File: src/rtl/i2s_pkg.sv
// ---------------------------------------------------------------------------
// i2s_pkg
// Shared constants and types for the I2S receive path.
//   I2S_FRAME_BITS : SCK periods in one stereo frame
//   I2S_POSN_W     : width of the frame position count
//   I2S_HALF       : SCK periods per channel half (ws low = left, ws high = right)
//   i2sState_e     : frame-alignment state of the stereo receiver
//   nextPosn()     : frame position that should follow a given one
// ---------------------------------------------------------------------------
package i2s_pkg;

   localparam int I2S_FRAME_BITS = 64;
   localparam int I2S_POSN_W     = 6;
   localparam int I2S_HALF       = 32;

   typedef enum logic [1:0] {
      SYNC      = 2'd0,
      LEFT      = 2'd1,
      RIGHT     = 2'd2,
      SYNC_WAIT = 2'd3
   } i2sState_e;

   // The position count wraps at the frame length, so the successor of the
   // last position is position 0 of the next frame.
   function automatic logic [I2S_POSN_W-1:0] nextPosn(input logic [I2S_POSN_W-1:0] posn);
      return I2S_POSN_W'((int'(posn) + 1) % I2S_FRAME_BITS);
   endfunction

endpackage

File: src/rtl/i2s_shift_in.sv
// ---------------------------------------------------------------------------
// i2s_shift_in
// MSB-first serial-to-parallel shift register for one audio channel.
//   ck    : system clock
//   rst   : synchronous active-high reset, clears the register
//   clr   : discard the collected bits (may coincide with shift)
//   shift : take d as the new LSB, older bits move up one place
//   d     : serial data bit
//   q     : collected word, most recent bit in q[0]
// ---------------------------------------------------------------------------
module i2s_shift_in #(
   parameter int WIDTH = 24
) (
   input  logic             ck,
   input  logic             rst,
   input  logic             clr,
   input  logic             shift,
   input  logic             d,
   output logic [WIDTH-1:0] q
);

   logic [WIDTH-1:0] shreg_q;
   logic [WIDTH-1:0] shreg_d;

   // Next contents. A clear together with a shift starts a fresh word whose
   // only bit is d, which is how a new frame captures its MSB while the
   // leftovers of the previous (or abandoned) frame are thrown away.
   always_comb begin
      shreg_d = shreg_q;
      if (clr) begin
         shreg_d = shift ? WIDTH'(d) : '0;
      end else if (shift) begin
         shreg_d = {shreg_q[WIDTH-2:0], d};
      end
   end

   // Register with synchronous reset.
   always_ff @(posedge ck) begin
      if (rst) begin
         shreg_q <= '0;
      end else begin
         shreg_q <= shreg_d;
      end
   end

   assign q = shreg_q;

endmodule

File: src/rtl/i2s_stereo_rx.sv
// ---------------------------------------------------------------------------
// i2s_stereo_rx
// Deserialises one I2S data line into left/right sample pairs, realigning to
// the frame after reset or whenever the frame position jumps.
//   ck         : system clock
//   rst        : synchronous active-high reset
//   en         : one-cycle strobe per SCK period; all frame logic advances on it
//   frame_posn : bit position 0..63 in the frame (0..31 left half, 32..63 right)
//   sd         : serial data, already synchronous to ck
//   left/right : presented sample pair, changes only when a new pair is loaded
//   valid      : a pair is presented
//   ready      : consumer accepts the pair when valid && ready
//   overrun    : one-cycle pulse when a completed pair had to be dropped
//   resync     : one-cycle pulse when a partial frame is discarded
// ---------------------------------------------------------------------------
module i2s_stereo_rx
   import i2s_pkg::*;
#(
   parameter int WIDTH = 24
) (
   input  logic                  ck,
   input  logic                  rst,
   input  logic                  en,
   input  logic [I2S_POSN_W-1:0] frame_posn,
   input  logic                  sd,
   output logic [WIDTH-1:0]      left,
   output logic [WIDTH-1:0]      right,
   output logic                  valid,
   input  logic                  ready,
   output logic                  overrun,
   output logic                  resync
);

   localparam logic [I2S_POSN_W-1:0] WIDTH_P     = I2S_POSN_W'(WIDTH);
   localparam logic [I2S_POSN_W-1:0] LAST_IDX    = I2S_POSN_W'(WIDTH - 1);
   localparam logic [I2S_POSN_W-1:0] POSN_ONE    = I2S_POSN_W'(1);
   localparam logic [I2S_POSN_W-1:0] RIGHT_FIRST = I2S_POSN_W'(I2S_HALF + 1);

   i2sState_e             state_q, state_d;
   logic [I2S_POSN_W-1:0] expectPosn_q, expectPosn_d;
   logic                  seenEn_q, seenEn_d;
   logic                  valid_q, valid_d;
   logic                  overrun_q, overrun_d;
   logic                  resync_q, resync_d;
   logic [WIDTH-1:0]      leftOut_q, leftOut_d;
   logic [WIDTH-1:0]      rightOut_q, rightOut_d;

   logic [I2S_POSN_W-1:0] leftIdx;
   logic [I2S_POSN_W-1:0] rightIdx;
   logic                  discont;
   logic                  lostAlign;
   logic                  startFrame;
   logic                  leftShift;
   logic                  leftDone;
   logic                  rightShift;
   logic                  rightDone;
   logic                  shiftClr;
   logic                  loadPair;
   logic [WIDTH-1:0]      leftWord;
   logic [WIDTH-1:0]      rightWord;

   // Bit index within each channel. I2S delays data by one SCK, so left bit k
   // sits at position 1+k and right bit k at 33+k; the modulo-64 subtraction
   // makes a WIDTH=32 right LSB at position 0 come out as index 31, and any
   // position outside a channel comes out as an index >= WIDTH.
   assign leftIdx  = frame_posn - POSN_ONE;
   assign rightIdx = frame_posn - RIGHT_FIRST;

   // A strobe whose position is not the successor of the previous one is a
   // timing discontinuity, except for the very first strobe after reset,
   // which has nothing to compare against.
   assign discont = en && seenEn_q && (frame_posn != expectPosn_q);

   i2s_shift_in #(.WIDTH(WIDTH)) u_leftShift (
      .ck   (ck),
      .rst  (rst),
      .clr  (shiftClr),
      .shift(leftShift),
      .d    (sd),
      .q    (leftWord)
   );

   i2s_shift_in #(.WIDTH(WIDTH)) u_rightShift (
      .ck   (ck),
      .rst  (rst),
      .clr  (shiftClr),
      .shift(1'b0 | rightShift),
      .d    (sd),
      .q    (rightWord)
   );

   // State register.
   always_ff @(posedge ck) begin
      if (rst) begin
         state_q <= SYNC;
      end else begin
         state_q <= state_d;
      end
   end

   // Per-strobe actions of the alignment FSM. Losing alignment inside a frame
   // makes the same strobe behave as if the FSM were already waiting in SYNC,
   // so a jump that lands exactly on position 1 starts capturing immediately.
   always_comb begin
      lostAlign  = discont && ((state_q == LEFT) || (state_q == RIGHT));
      startFrame = en && (frame_posn == POSN_ONE) &&
                   (lostAlign || (state_q == SYNC) || (state_q == SYNC_WAIT));
      leftShift  = startFrame ||
                   (en && !lostAlign && (state_q == LEFT) && (leftIdx < WIDTH_P));
      leftDone   = en && !lostAlign && (state_q == LEFT) && (leftIdx == LAST_IDX);
      rightShift = en && !lostAlign && (state_q == RIGHT) && (rightIdx < WIDTH_P);
      rightDone  = rightShift && (rightIdx == LAST_IDX);
      shiftClr   = startFrame || lostAlign;
   end

   // Next-state logic. SYNC_WAIT re-arms on every frame start so back-to-back
   // frames are captured without a gap.
   always_comb begin
      state_d = state_q;
      if (lostAlign) begin
         state_d = startFrame ? LEFT : SYNC;
      end else begin
         case (state_q)
            SYNC, SYNC_WAIT: if (startFrame) state_d = LEFT;
            LEFT:            if (leftDone)   state_d = RIGHT;
            RIGHT:           if (rightDone)  state_d = SYNC_WAIT;
            default:         state_d = SYNC;
         endcase
      end
   end

   // Continuity tracker and the single-entry output register. A completed
   // pair is only loaded if the slot is empty or being emptied this cycle;
   // otherwise the presented pair is protected and the new one is dropped.
   // The right word is finished with the bit arriving on this very strobe.
   always_comb begin
      expectPosn_d = en ? nextPosn(frame_posn) : expectPosn_q;
      seenEn_d     = seenEn_q | en;
      loadPair     = rightDone && (!valid_q || ready);
      valid_d      = valid_q;
      if (loadPair) begin
         valid_d = 1'b1;
      end else if (valid_q && ready) begin
         valid_d = 1'b0;
      end
      leftOut_d  = loadPair ? leftWord : leftOut_q;
      rightOut_d = loadPair ? ((rightWord << 1) | WIDTH'(sd)) : rightOut_q;
      overrun_d  = rightDone && !loadPair;
      resync_d   = lostAlign;
   end

   // Datapath registers. Reset empties the output slot without any pulse.
   always_ff @(posedge ck) begin
      if (rst) begin
         expectPosn_q <= '0;
         seenEn_q     <= 1'b0;
         valid_q      <= 1'b0;
         overrun_q    <= 1'b0;
         resync_q     <= 1'b0;
         leftOut_q    <= '0;
         rightOut_q   <= '0;
      end else begin
         expectPosn_q <= expectPosn_d;
         seenEn_q     <= seenEn_d;
         valid_q      <= valid_d;
         overrun_q    <= overrun_d;
         resync_q     <= resync_d;
         leftOut_q    <= leftOut_d;
         rightOut_q   <= rightOut_d;
      end
   end

   assign left    = leftOut_q;
   assign right   = rightOut_q;
   assign valid   = valid_q;
   assign overrun = overrun_q;
   assign resync  = resync_q;

endmodule

File: config.mk
export PLATFORM = ihp-sg13g2
export DESIGN_NAME = i2s_stereo_rx
export DESIGN_NICKNAME = d
export VERILOG_FILES = /design/src/rtl/i2s_pkg.sv /design/src/rtl/i2s_shift_in.sv /design/src/rtl/i2s_stereo_rx.sv
export SDC_FILE = /design/constraint.sdc
export NUM_CORES = 1
export LEC_CHECK = 0
export CORE_MARGIN = 22
export CORE_UTILIZATION = 44
export CTS_CLUSTER_DIAMETER = 80
export DETAILED_ROUTE_END_ITERATION = 7
export DONT_BUFFER_PORTS = 1
export GPL_ROUTABILITY_DRIVEN = 0
export PLACE_DENSITY = 0.64
export SETUP_SLACK_MARGIN = 0.05
export SYNTH_ARGS = -nofsm -noshare
export SYNTH_HDL_FRONTEND = slang
export SYNTH_SLANG_ARGS = --single-unit
File: constraint.sdc
create_clock -name ck -period 3.95 [get_ports ck]
set_input_delay 0.395 -clock ck [delete_from_list [all_inputs] [get_ports ck]]
set_output_delay 0.395 -clock ck [all_outputs]
set_load 0.03 [all_outputs]
### Yosys cells after proc, flatten, opt, wreduce, memory -nomap -nowiden

Index checks and enable logic that the tools add are counted.

* add/sub/neg operators: 3
* $lt $le $gt $ge: 2
* eq/ne operators: 10
* multiplexer cells: 14
* bitwise logic cells: 2
* reduce and logical (&&, ||, !) cells: 30

Operator list (count)
* $mux 24: 2
* $mux 23: 2
* $or 24x1->24: 1
* $logic_and 1x1->1: 15
* $eq 6x5->1 const B: 2
* $lt 6x5->1 const B: 2
* $ne 3x3->1 const B: 3
* $mux 2: 4
* $add 6x1->6 const B: 1
* $eq 6x1->1 const B: 1
* $logic_or 1x1->1: 6
* $ne 6x6->1: 1
* $pmux 2 s3: 1
* $reduce_bool 2->1: 3
* $sub 6x1->6 const B: 1
* $sub 6x6->6 const B: 1
* $mux 1: 5
* $eq 2x2->1 const B: 2
* $logic_not 1->1: 3
* $reduce_and 3->1: 1
* $eq 2x1->1 const B: 1
* $logic_not 2->1: 1
* $reduce_or 2->1: 1
* $or 1x1->1: 1

* flip-flop bits (word level): 107

### Depth between registers and ports, before layout

Gate-level depths: netlist (run 1).

* depth after elaboration: 11
* mapped depth: 11
* gate-level depth less buffers: 6

### By module

Synthesis (run 1) repeated with hierarchy kept, for this count alone.

* cells, all modules: 527
* area, all modules: 9883.0 µm²

By module, submodules not included
* i2s_stereo_rx: times used 1, cells each 313, area an instance 5749.8 µm², seq. area each 2939.3 µm²
* i2s_shift_in: times used 2, cells each 107, area an instance 2066.6 µm², seq. area each 1175.7 µm²

### Worst setup path before layout (run 1)

OpenSTA, ideal clock, no wires.

* path type: in2reg
* start point: in frame_posn[2]
* end point: reg rightOut_q[6] (netlist: right[6])
* data arrival time: 1457 ps
* slack: 2367 ps
* stages: 10
* cells stage by stage: buf_2 -> nor3_1 -> mux2_1 -> nor2_1 -> and4_1 -> buf_8 -> buf_16 -> buf_16 -> nand2_2 -> a21oi_1

* cells in the longest elaborated chain, start to end: 9
* elaborated cells between the ends (all ways): 12
* those cells by class: add/sub (1); order compare (1); eq/ne (2); reduce/logical (8)

Ends and longest elaborated chain
* start: declaration: RTL line i2s_stereo_rx.sv:24 `input logic [I2S_POSN_W-1:0] frame_posn,`
* parallel branches: the longest is 7 deep, another holds $sub 6x6->6
* $logic_and 1x1->1 *: RTL line i2s_stereo_rx.sv:112 `rightDone = rightShift && (rightIdx == LAST_IDX);`
* $logic_and 1x1->1 *: RTL line i2s_stereo_rx.sv:139 `loadPair = rightDone && (!valid_q || ready);`
* end signal: assignment: RTL line i2s_stereo_rx.sv:169 `rightOut_q <= rightOut_d;`
* end: declaration: RTL line i2s_stereo_rx.sv:46 `logic [WIDTH-1:0] rightOut_q, rightOut_d;`

Mark *: on every way between the ends.
A chain may end at the register's enable or synchronous reset.

### Worst setup path in the final report (run 1)

* start point: reg expectPosn_q[3]
* end point: reg rightOut_q[5] (netlist: right[5])

* cells in the longest elaborated chain, start to end: 9

Ends and longest elaborated chain
* start: declaration: RTL line i2s_stereo_rx.sv:40 `logic [I2S_POSN_W-1:0] expectPosn_q, expectPosn_d;`
* start signal: assignment: RTL line i2s_stereo_rx.sv:163 `expectPosn_q <= expectPosn_d;`
* $ne 6x6->1: RTL line i2s_stereo_rx.sv:72 `assign discont = en && seenEn_q && (frame_posn != expectPosn_q);`
* $logic_and 1x1->1: RTL line i2s_stereo_rx.sv:72
* $logic_and 1x1->1: RTL line i2s_stereo_rx.sv:105 `lostAlign = discont && ((state_q == LEFT) || (state_q == RIGHT));`
* $logic_not 1->1: RTL line i2s_stereo_rx.sv:111 `rightShift = en && !lostAlign && (state_q == RIGHT) && (rightIdx < WIDTH_P);`
* $logic_and 1x1->1 (3 in series): RTL line i2s_stereo_rx.sv:111
* $logic_and 1x1->1: RTL line i2s_stereo_rx.sv:112
* $logic_and 1x1->1: RTL line i2s_stereo_rx.sv:139

Every way passes these cells.

==> flow_results.org, run 1 <==
** Critical path
- Cell family contributing the most delay on the critical path :: buffers and inverters
- In this design, the critical path's most frequently occurring cell is sg13g2_buf_1.
- Critical-path top delay cell :: sg13g2_buf_1
- Measured in cells, the most critical reg-to-reg path has a length of 9.
- Across all register-to-register paths, the minimum setup slack is 1970 ps.
- The critical path contains buffers and inverters numbering 3 combined.
- STA classifies the critical path endpoint as a flop.
- Startpoint Class :: flop
- Maximum fanout along the worst path :: 8
- Cells traversed along the worst timing path :: xor2_1 -> nor4_2 -> a21o_2 -> and4_1 -> buf_1 -> buf_1 -> buf_1 -> nand2_2 -> a21oi_1
- Worst reg2reg startpoint :: expectPosn_q[3]
- Setup Crit Path Kind :: reg -> reg
- For this run, the slowest stage of the critical path takes 280 ps.
- For the worst setup path, the data arrival time is 2150 ps.
- Capture point of the worst reg-to-reg path :: right[5]
- Data on the critical path is required at its endpoint by 4120 ps.

** Power
- The analysis attributes to cell leakage a power of 662.0 nW.
- Per report_power, the clock group accounts for 37.7% of the total.
- The internal portion of the total power is 0.002093 W.
- The completed layout was analyzed and its total power is 0.002425 W.
- Of the total power, the share spent switching nets is 13.68%.
- Dividing total power by cell area gives a power density of 236.1 nW/um^2.
- Switching power :: 0.0003316 W
- The share of total power dissipated in combinational logic is 1.5%.
- Per report_power, the sequential group accounts for 60.8% of the total.
- The worst-case IR drop observed on VDD is 3.436 mV.

** Clock tree
- Skew-Pair Late Insertion Delay :: 300 ps
- After clock tree synthesis, the clock-pin slew on the worst setup and hold paths is 30 ps.
- Post CTS Setup Buffer Count :: 0
- Clock tree sinks :: 107
- The H-tree was split into 4 levels.
- Clock buffer count from CTS :: 17
- TritonCTS built the clock tree.
- Hold buffers post-CTS :: 0
- Once the clock tree was built, the resizer swapped 0 gates to a different size.
- The clock passes through at most 2 buffers.
- The root buffer cell chosen for the clock tree is sg13g2_buf_8.

** Floorplanning
- The floorplan step set the die height to 188.3 um.
- Effective utilization at floorplan :: 45.46%
- For this design the top-level I/O count stands at 62.
- Core area :: 20140 sq um
- The die covers 35440 sq um.
- Horizontal extent of the die :: 188.3 um
- The floorplan has 37 rows.
- Number of tap instances :: 0

** Status
- The final reports fail on fanout limit.
- Status :: finished, violations left

** STA
- Summed over all failing endpoints, the final setup total negative slack is 0 ps.
- Final hold slack :: 160.0 ps
- The final number of max-transition violations is 0.
- The clock period could shrink to 1980 ps.
- The worst pin sits at a relative slew slack of 85.82%.
- Setup repair after global routing left no endpoint under its margin.
- Count of final setup violators :: 0
- The final hold violation count was 0.
- Actual slew at the worst max-slew pin :: 355.6 ps
- For the final database, setup skew stands at 4.822 ps.
- Number of max-fanout violations in the final report :: 1
- Fmax :: 505.0 MHz
- Part of the cycle the worst path needs :: 50.13%

** Cells and area
- After the last flow step, the layout net total stands at 622.
- Compared with the post-synthesis result, the final layout area differs by 12.19%.
- The library cell used most frequently in the layout, excluding fill and tap cells, is sg13g2_nand2_1.
- Share of post-route cells with drive strength above 1 :: 6.840%
- Final Util :: 51.00%
- Diodes inserted :: 0
- Number of cells in the finished layout apart from fillers :: 614
- Commonest non-fill, non-tap cells in the layout :: sg13g2_nand2_1, sg13g2_dfrbpq_1, sg13g2_tiehi

** GRT
- Overall Global Routing Usage :: 5.496%
- Global-route congestion overflow total :: 0
- Initial antenna violation count :: 0
- Entering global routing, the biggest net connects 67 pins.
- Vias in the first global route :: 3398
- The first global-routing pass estimated 22.62 mm of wire.

** Synth
- Flip-flop and latch count after synthesis :: 107
- Library cell with the largest summed area after synthesis :: sg13g2_dfrbpq_1
- A synthesized cell averages 18.24 sq um.
- The number of different library cells used by synthesis comes to 28.
- Sequential element share of the synthesized area :: 57.25%
- Netlist area before placement :: 9155 sq um
- Top-area cell type share of the netlist area :: 57.25%
- Dominant cells by area after synthesis :: sg13g2_dfrbpq_1, sg13g2_nand2_1, sg13g2_a21oi_1, sg13g2_mux2_1, sg13g2_and2_1
- Yosys synthesis warning count :: 1
- Instance count of the mapped netlist :: 502

** Detailed routing
- The first routing iteration left 89 violations.
- Once detail routing completed, the nets flagged for antenna violations numbered 0.
- Detail-routed net length per standard cell :: 22.76 um
- Residual DRC :: 0
- The final layout contains routed wiring with a total length of 13.97 mm.
- Length of routed Metal3 wiring :: 5.747 mm
- After detailed routing, the Metal4 layer carries 89 um of wire.
- Detailed routing inserted a total of 3319 vias.
- Vias per cell :: 5.406
- Metal2 wire length :: 8.137 mm
- For this run, the detailed router's first-pass iteration total came to 4.

** Placed design
- Buffers on Ports :: 0
- Once placement completed, the tool counted placed cells totaling 592.
- Summed over all nets, the half-perimeter wirelength after detailed placement is 10.55 mm.

** Worst hold path
- The tightest min-delay check is of the in -> reg type.
- The worst hold path begins at rst.
- Counting instances, the worst hold path has a depth of 1.
- The worst hold path terminates at valid.

** Job
- The tool flagged a number of max-cap violations equal to 0.
[worst max-delay path by stage]
| stage | to | slack, ps | start | cells past startpoint |
|---|---|---|---|---|
| after floorplan | right[6] | 2370 | frame_posn[2] | 10 |
| after global placement | left[20] | 1800 | frame_posn[1] | 9 |
| after detailed placement | right[5] | 1750 | frame_posn[1] | 9 |
| after CTS | right[5] | 1980 | expectPosn_q[3] | 9 |
| after global routing | right[5] | 1830 | expectPosn_q[3] | 9 |
| final | right[5] | 1970 | expectPosn_q[3] | 9 |
[Yosys cell counts]
master and instances:
sg13g2_nand2_1 133, sg13g2_dfrbpq_1 107, sg13g2_a21oi_1 75, sg13g2_and2_1 26, sg13g2_mux2_1 24, sg13g2_nand2_2 20, sg13g2_nor2_1 17, sg13g2_buf_1 13
sg13g2_buf_2 13, sg13g2_xor2_1 10, sg13g2_buf_8 9, sg13g2_o21ai_1 9, sg13g2_nand2b_1 6, sg13g2_nand3_1 5, sg13g2_nand4_1 5, sg13g2_nor2b_1 5
sg13g2_buf_4 4, sg13g2_nor3_1 4, sg13g2_buf_16 3, sg13g2_inv_1 3, sg13g2_a21o_2 2, sg13g2_or3_1 2, sg13g2_xnor2_1 2, sg13g2_a21oi_2 1
sg13g2_and4_1 1, sg13g2_nor3_2 1, sg13g2_nor4_2 1, sg13g2_tiehi 1
[stage by stage]
| stage | setup WS [ps] | instance area (sq um) |
|---|---|---|
| 2_1_floorplan | 2367 | 9925 |
| 3_3_place_gp | 1796 | 9495 |
| 3_5_place_dp | 1752 | 9495 |
| 4_1_cts | 1983 | 10270 |
| 5_1_grt | 1829 | 10270 |
| 6_report | 1970 | 10270 |
[cell type report]
class / instances / area [sq um]
sequential: 107 / 5242
tie: 107 / 776.6
multi-input combinational: 349 / 3271
inverter: 3 / 16.33
timing repair buffer: 26 / 188.7
clock buffer: 17 / 749.3
fill: 1147 / 9869
clock inverter: 5 / 27.22
[power by group through the flow]
stage                     Clock [W]  Sequential [W]  Combinational, W
after floorplan                   0         0.00149         0.0000407
after global placement            0         0.00149         0.0000333
after detailed placement          0         0.00149         0.0000336
after CTS                  0.000939         0.00147         0.0000337
after global routing       0.000973         0.00147         0.0000406
final                      0.000915         0.00147         0.0000354
[worst reg2reg max path, stage delays in order (launching register included)]
cell and delay (ps):
sg13g2_dfrbpq_1 190, sg13g2_xor2_1 120, sg13g2_nor4_2 220, sg13g2_a21o_2 190, sg13g2_and4_1 260, sg13g2_buf_1 200, sg13g2_buf_1 230, sg13g2_buf_1 280
sg13g2_nand2_2 90, sg13g2_a21oi_1 80
[logic make-up after synthesis]
logic type	Yosys count	share of synthesized area [%]
compound gates	87	8.799
xor+xnor	12	1.902
buf+inv	45	6.936
flops	107	57.25
mux	24	4.756
other cells	1	0.07927
simple gates	226	20.27
[sequential cells by signal, indices dropped and copies added (netlist names)]
name,count
u_rightShift.q,23
u_leftShift.q,24
valid,1
right,24
expectPosn_q,6
overrun,1
resync,1
seenEn_q,1
state_q,2
left,24
[metal layers]
| layer | track usage, % | vias to the layer above | part of all wire [%] |
|---|---|---|---|
| Metal1 | - | 1835 | - |
| Metal3 | 8.140 | 21 | 41 |
| Metal5 | 0 | - | 0 |
| Metal2 | 14.60 | 1463 | 58 |
| Metal4 | 0 | 0 | 0.64 |
(Power assumes the default switching activity.)
==> run 2, diff against run 1 <==
--- a/config.mk
+++ b/config.mk
@@ -11,7 +11,7 @@
 export DETAILED_ROUTE_END_ITERATION = 7
 export DONT_BUFFER_PORTS = 1
 export GPL_ROUTABILITY_DRIVEN = 0
-export PLACE_DENSITY = 0.64
+export PLACE_DENSITY = 0.66
 export SETUP_SLACK_MARGIN = 0.05
 export SYNTH_ARGS = -nofsm -noshare
 export SYNTH_HDL_FRONTEND = slang
==> constraint.sdc (replaced) <==
create_clock -name ck -period 1.8 [get_ports ck]
set_input_delay 0.18 -clock ck [delete_from_list [all_inputs] [get_ports ck]]
set_output_delay 0.18 -clock ck [all_outputs]
set_load 0.03 [all_outputs]
==> run 2 against run 1 <==
Effect of this change: the flow still finishes with violations (fanout limit); total power increased by 120%; combinational power increased to 2.9 times the previous value; sequential power increased by 120%; critical endpoint is now u_leftShift.q[19]; clock-buffer cell count unchanged.
==> flow_results.org, run 2 (same netlist as run 1, synthesis figures left out) <==
** Clock tree
- Hold buffers post-CTS :: 3 (was 0)
- Number of cells upsized or downsized after cts :: 0 (unchanged)
- CTS tree :: built (unchanged)
- Number of H-tree levels :: 4 (unchanged)
- Clock root buffer master :: sg13g2_buf_8 (unchanged)
- The clock-pin slew of the registers on the worst-case setup and hold paths is 30 ps (about the same).
- The clock latency of the later-clocked register in the worst-skew pair came to 310 ps (was 300 ps).
- The number of setup buffers added after CTS is 0 (unchanged).
- Clock buffer count from CTS :: 17 (unchanged)
- CTS Buffer Depth :: 2 (unchanged)
- Clock tree sinks :: 107 (unchanged)

** Floorplanning
- Effective utilization at floorplan :: 45.46% (unchanged)
- Number of tap instances :: 0 (unchanged)
- The die boundary height came to 188.3 um (unchanged).
- The area of the core came to 20140 sq um (unchanged).
- The row count was 37 (unchanged).
- Horizontal extent of the die :: 188.3 um (unchanged)
- Die area :: 35440 sq um (unchanged)
- I/O pin total :: 62 (unchanged)

** Power
- The standby leakage power was 654.9 nW (was 662.0 nW).
- The power density of the placed cells came to 511.5 nW/um^2 (was 236.1 nW/um^2).
- Largest vdd supply drop :: 6.980 mV (was 3.436 mV)

** Cells and area
- The area growth from synthesis to layout was 14.05% (was 12.19%).
- The share of layout cells above drive strength 1 came to 7.109% (was 6.840%).
- Post-layout nets :: 641 (was 622)
- The final instance area came to 10440 sq um (was 10270 sq um).
- Most frequent standard cell in the layout excluding fill and tap cells :: sg13g2_nand2_1 (unchanged)
- The core utilization of the finished layout came to 51.85% (was 51.00%).
- Commonest non-fill, non-tap cells in the layout: sg13g2_nand2_1, sg13g2_dfrbpq_1, sg13g2_tiehi (unchanged).
- Diodes inserted :: 0 (unchanged)

** STA
- Worst setup margin :: 216.6 ps (was 1970 ps)
- The remaining max-slew budget at the tightest pin is 89.58% (was 85.82%).
- Worst clock skew on the final layout :: 14.94 ps (was 4.822 ps)
- Number of max-fanout violations in the final report :: 1 (unchanged)
- The final hold violation count came to 0 (unchanged).
- The slew at the pin closest to its max-slew limit was 261.4 ps (was 355.6 ps).
- Pins Over Slew Limit :: 0 (unchanged)
- Part of the cycle the worst path needs :: 87.97% (was 50.13%)
- The maximum frequency from static timing analysis is 631.6 MHz (was 505.0 MHz).
- Accumulated negative setup slack :: 0 ps (unchanged)
- The shortest period the worst path allows is 1583 ps (was 1980 ps).
- Unrepaired setup endpoints after global routing: false (unchanged).
- Count of final setup violators :: 0 (unchanged)

** Critical path
- The slowest stage cell on the critical path is sg13g2_nor4_2 (was sg13g2_buf_1).
- The start-to-end type of the worst setup path is reg -> reg (unchanged).
- The start point of the critical path is expectPosn_q[3] (unchanged).
- Cell family contributing the most delay on the critical path :: simple AND/OR/NAND/NOR gates (was buffers and inverters)
- The worst flop-to-flop path startpoint is expectPosn_q[3] (unchanged).
- Required time of the worst setup path :: 1970 ps (was 4120 ps)
- The highest fanout seen on the critical path came to 8 (unchanged).
- The critical path buffer and inverter count is 2 (was 3).
- The kind of capture point of the worst setup path is a flop (unchanged).
- The stage delay of the slowest cell on the critical path is 230 ps (was 280 ps).
- Startpoint Class :: flop (unchanged)
- Cells traversed along the worst timing path: xor2_1 -> nor4_2 -> a21o_2 -> nand4_1 -> buf_1 -> buf_1 -> mux2_1 -> and2_1 (was xor2_1 -> nor4_2 -> a21o_2 -> and4_1 -> buf_1 -> buf_1 -> buf_1 -> nand2_2 -> a21oi_1).
- Most frequent cell on the critical path :: sg13g2_buf_1 (unchanged)
- Data arrival time of the worst path :: 1760 ps (was 2150 ps)

** Placed design
- Placed standard-cell area :: 9544 sq um (was 9495 sq um)
- Post-placement worst setup slack :: 229.4 ps (was 1752 ps)
- The sum of net half-perimeters after detailed placement came to 10.80 mm (was 10.55 mm).
- Buffers on Ports :: 0 (unchanged)

** Detailed routing
- 1st-pass router iterations :: 4 (unchanged)
- Number of antenna-violating nets in the routed design :: 0 (unchanged)
- Wire length on Metal4 :: 176 um (was 89 um)
- Sum of routed wire length over all layers :: 14.75 mm (was 13.97 mm)
- The number of design rule violations left after detail routing came to 0 (unchanged).
- The total routed wire length on the Metal2 layer came to 8.412 mm (was 8.137 mm).
- The iteration-0 DRC count of the detailed router was 130 (was 89).
- Total via count in the routed design :: 3397 (was 3319)
- Vias per cell :: 5.367 (was 5.406)
- The Metal3 routed wirelength is 6.164 mm (was 5.747 mm).
- The average routed wire per standard cell was 23.31 um (was 22.76 um).

** GRT
- Global-route congestion overflow total :: 0 (unchanged)
- The total global routing track utilization came to 5.677% (was 5.496%).
- The via count of the first global-routing pass was 3511 (was 3398).
- Pin count of the biggest net entering global routing :: 61 (was 67)
- The wire length of the first global-routing pass was 23.18 mm (was 22.62 mm).
- Initial antenna violation count :: 0 (unchanged)

** Worst hold path
- Worst hold path startpoint :: en (was rst)
- The class of the tightest hold or removal check is in -> reg (unchanged).

** Job
- The count of max-cap constraint violations came to 0 (unchanged).

** Status
- Violated checks :: fanout limit (unchanged)
- Status :: finished, violations left (unchanged)
[run 2: final cells by class]
cell class              instances  area [sq um]
clock buffers                  17         749.3
clock inverters                 5         27.22
fillers                      1127          9698
inverters                       3         16.33
multi-input cells             349          3271
flip-flops and latches        107          5242
tie cells                     107         776.6
repair buffers                 45         359.3
[run 2: per-stage QoR]
| step | hold WS [ps] | std cells | total power [W] |
|---|---|---|---|
| after detailed placement | 261.7 | 598 | 0.003339 |
| final | 21.22 | 633 | 0.005341 |
| after floorplan | 274.6 | 608 | 0.003353 |
| after global placement | 261.7 | 598 | 0.003338 |
| after global routing | 11.40 | 633 | 0.005489 |
| after CTS | 6.049 | 623 | 0.005374 |
[run 2: report_power, final]
group,switching [W],internal (W)
Sequential,0.00000464,0.00323
Clock,0.000666,0.00134
Combinational,0.0000696,0.0000310
[run 2: worst paths after layout]
path	to	slack, ps	cells past startpoint
max	u_leftShift.q[19]	220	8
min	expectPosn_q[4]	20	3
max reg2reg	u_leftShift.q[19]	220	8
min reg2reg	seenEn_q	300	2
[run 2: routing by layer]
metal / GRT usage [%] / share of wire, %
Metal3: 8.487 / 42
Metal5: 0 / 0
Metal2: 14.98 / 57
Metal4: 0 / 1.2
[run 2: worst reg2reg max path: stages, from the launching register on]
cell,delay [ps]
sg13g2_dfrbpq_1,190
sg13g2_xor2_1,120
sg13g2_nor4_2,230
sg13g2_a21o_2,180
sg13g2_nand4_1,110
sg13g2_buf_1,170
sg13g2_buf_1,210
sg13g2_mux2_1,180
sg13g2_and2_1,90
==> run 3, diff against run 2 <==
--- a/config.mk
+++ b/config.mk
@@ -11,7 +11,9 @@
 export DETAILED_ROUTE_END_ITERATION = 7
 export DONT_BUFFER_PORTS = 1
 export GPL_ROUTABILITY_DRIVEN = 0
+export GPL_TIMING_DRIVEN = 0
 export PLACE_DENSITY = 0.66
+export RECOVER_POWER = 50
 export SETUP_SLACK_MARGIN = 0.05
 export SYNTH_ARGS = -nofsm -noshare
 export SYNTH_HDL_FRONTEND = slang
==> run 3 against run 2 <==
Effect of this change: the run still ends with fanout limit unresolved; largest power group unchanged; critical endpoint is now u_leftShift.q[9]; highest routed layer unchanged; hold slack improved by 10 ps; first-iteration DRC count rose by 32%; total power rose by 0.40%; via count rose by 1.2%; clock-buffer cell count did not move.
==> flow_results.org, run 3 (same netlist as run 1, synthesis figures left out) <==
** Floorplanning
- Number of tap instances :: 0 (unchanged)
- The die boundary height is 188.3 um (unchanged).
- The area of the die is 35440 sq um (unchanged).
- The row count was 37 (unchanged).
- The area of the core is 20140 sq um (unchanged).
- The effective utilization at floorplan is 45.46% (unchanged).
- I/O pin total :: 62 (unchanged)
- Horizontal extent of the die :: 188.3 um (unchanged)

** Critical path
- Delay contributed by the slowest stage of the critical path :: 200 ps (was 230 ps)
- Critical-path top delay cell :: sg13g2_nor4_2 (unchanged)
- Cells traversed along the worst timing path :: xor2_1 -> nor4_2 -> a21o_2 -> nand4_1 -> buf_4 -> buf_1 -> buf_2 -> mux2_1 -> and2_1 (was xor2_1 -> nor4_2 -> a21o_2 -> nand4_1 -> buf_1 -> buf_1 -> mux2_1 -> and2_1)
- Maximum fanout along the worst path :: 8 (unchanged)
- The endpoint required time on the critical path is 1980 ps (was 1970 ps).
- Data arrival time of the worst path :: 1760 ps (about the same)
- Startpoint Class :: flop (unchanged)
- The kind of capture point of the worst setup path is a flop (unchanged).
- The start-to-end type of the worst setup path was reg -> reg (unchanged).

** Placed design
- The worst setup timing slack at the placement stage is 27.44 ps (was 229.4 ps).
- Buffers on Ports :: 0 (unchanged)
- HPWL Detailed :: 12.53 mm (was 10.80 mm)
- The number of instances in the placed design came to 636 (was 598).

** Cells and area
- Share of post-route cells with drive strength above 1 :: 10.45% (was 7.109%)
- Post-layout nets :: 668 (was 641)
- Diodes inserted :: 0 (unchanged)
- Layout-stage area growth over the synthesis result :: 19.06% (was 14.05%)
- Number of cells in the finished layout apart from fillers :: 660 (was 633)
- The most common cell after layout, fill and taps aside is sg13g2_nand2_1 (unchanged).
- Commonest non-fill, non-tap cells in the layout :: sg13g2_nand2_1, sg13g2_dfrbpq_1, sg13g2_tiehi (unchanged)
- The count of fill cells added during filler insertion came to 1113 (was 1127).

** Clock tree
- CTS Buffer Depth :: 2 (unchanged)
- Clock tree sinks :: 107 (unchanged)
- CTS tree :: built (unchanged)
- Skew-Pair Late Insertion Delay :: 300 ps (was 310 ps)
- Number of H-tree levels :: 4 (unchanged)
- The clock root buffer was sg13g2_buf_8 (unchanged).
- The number of setup buffers added after CTS is 0 (unchanged).
- The total CTS buffers came to 17 (unchanged).
- The clock-pin slew of the registers on the worst-case setup and hold paths came to 30 ps (about the same).

** Power
- Leakage power summed over all cells :: 633.8 nW (was 654.9 nW)
- The peak supply drop was 29.62 mV (was 6.980 mV).
- The power density of the placed cells came to 491.9 nW/um^2 (was 511.5 nW/um^2).

** Detailed routing
- Number of antenna-violating nets in the routed design :: 0 (unchanged)
- Vias per cell :: 5.208 (was 5.367)
- Sum of routed wire length over all layers :: 15.52 mm (was 14.75 mm)
- The total via count in the routed design was 3437 (was 3397).
- The average routed wire per standard cell came to 23.52 um (was 23.31 um).
- The detailed-routing iteration count for the pre-antenna-repair pass came to 4 (unchanged).
- Length of routed Metal3 wiring :: 6.434 mm (was 6.164 mm)
- The number of design rule violations left after detail routing is 0 (unchanged).
- Metal2 wire length :: 8.913 mm (was 8.412 mm)
- The iteration-0 DRC count of the detailed router is 172 (was 130).
- The routed length on Metal4 came to 174 um (was 176 um).

** GRT
- Vias in the first global route :: 3724 (was 3511)
- GRT Metal2 Usage :: 16.53% (was 14.98%)
- Metal4 track demand over resource in global routing :: 0% (unchanged)
- First-pass GRT wire length :: 25.06 mm (was 23.18 mm)
- The total global routing track utilization was 6.233% (was 5.677%).
- Global-route congestion overflow total :: 0 (unchanged)
- Initial antenna violation count :: 0 (unchanged)
- Pin count of the biggest net entering global routing :: 17 (was 61)
- Busiest layer in global routing :: Metal2 (unchanged)
- The global routing usage on Metal3 is 9.249% (was 8.487%).

** Job
- The count of max-cap constraint violations is 0 (unchanged).

** STA
- Number of hold-slack violations in the final timing report :: 0 (unchanged)
- Count of final setup violators :: 0 (unchanged)
- The maximum frequency from static timing analysis is 632.2 MHz (was 631.6 MHz).
- The shortest period the worst path allows was 1582 ps (was 1583 ps).
- Pins Over Slew Limit :: 0 (unchanged)
- The remaining max-slew budget at the tightest pin came to 89.66% (was 89.58%).
- The clock tree skew after final layout was 4.006 ps (was 14.94 ps).
- The worst hold slack came to 31.50 ps (was 21.22 ps).
- Part of the cycle the worst path needs :: 87.88% (was 87.97%)
- Worst setup margin :: 218.1 ps (was 216.6 ps)
- The slew at the pin closest to its max-slew limit came to 259.1 ps (was 261.4 ps).
- The max-fanout violation count is 1 (unchanged).
- Unrepaired setup endpoints after global routing :: false (unchanged)
- The setup total negative slack was 0 ps (unchanged).

** Status
- Status :: finished, violations left (unchanged)
- Violated checks :: fanout limit (unchanged)

** Worst hold path
- The class of the tightest hold or removal check is in -> reg (unchanged).
==> run 3: worst paths after layout <==
check                    start                end  slack, ps  cells after the start
min reg2reg  u_leftShift.q[23]           left[23]        300                      2
min                        rst  u_leftShift.q[23]         30                      2
max            expectPosn_q[0]   u_leftShift.q[9]        220                      9
max reg2reg    expectPosn_q[0]   u_leftShift.q[9]        220                      9
==> run 3: critical path: cells and delay by family, from the launching register on <==
kind	cells	cell delay [ps]
AOI/OAI and AO/OA	1	170
buffers and inverters	3	410
muxes	1	150
and+or+nand+nor	3	420
xor gates and xnor gates	1	110
DFF	1	180
==> run 3: what timing repair did <==
| item | CTS | global route |
|---|---|---|
| hold buffers | 1 | 1 |
| resized for setup | 0 | 4 |
| endpoints found under the hold margin | 1 | 1 |
| setup endpoints to repair | 0 | 22 |
==> run 3: metal layers <==
layer	vias up	part of all wire, %
Metal5	-	0
Metal4	0	1.1
Metal3	28	41
Metal2	1487	57
Metal1	1922	-
==> run 3: report_power, final <==
group / internal [W] / switching [W]
Sequential: 0.00323 / 0.00000447
Combinational: 0.0000400 / 0.0000811
Clock: 0.00134 / 0.000668
Total: 0.00461 / 0.000753
==> run 3: cell type report <==
type / instances / area (sq um) / share of cell area, %
Clock inverter: 5 / 27.22 / 0.2497
Clock buffer: 17 / 749.3 / 6.874
Inverter: 3 / 16.33 / 0.1498
Timing Repair Buffer: 30 / 243.1 / 2.230
Sequential cell: 107 / 5242 / 48.09
Tie cell: 107 / 776.6 / 7.124
Buffer: 42 / 580.6 / 5.326
Multi-Input combinational cell: 349 / 3266 / 29.96
==> run 3: metrics by stage <==
step	power [W]	utilization [%]	instance area [sq um]
after floorplan	0.003353	-	9925
after global placement	0.003370	49.28	9925
after detailed placement	0.003380	50.29	10130
after CTS	0.005405	54.23	10920
after global routing	0.005508	54.13	10900
final	0.005362	54.13	10900
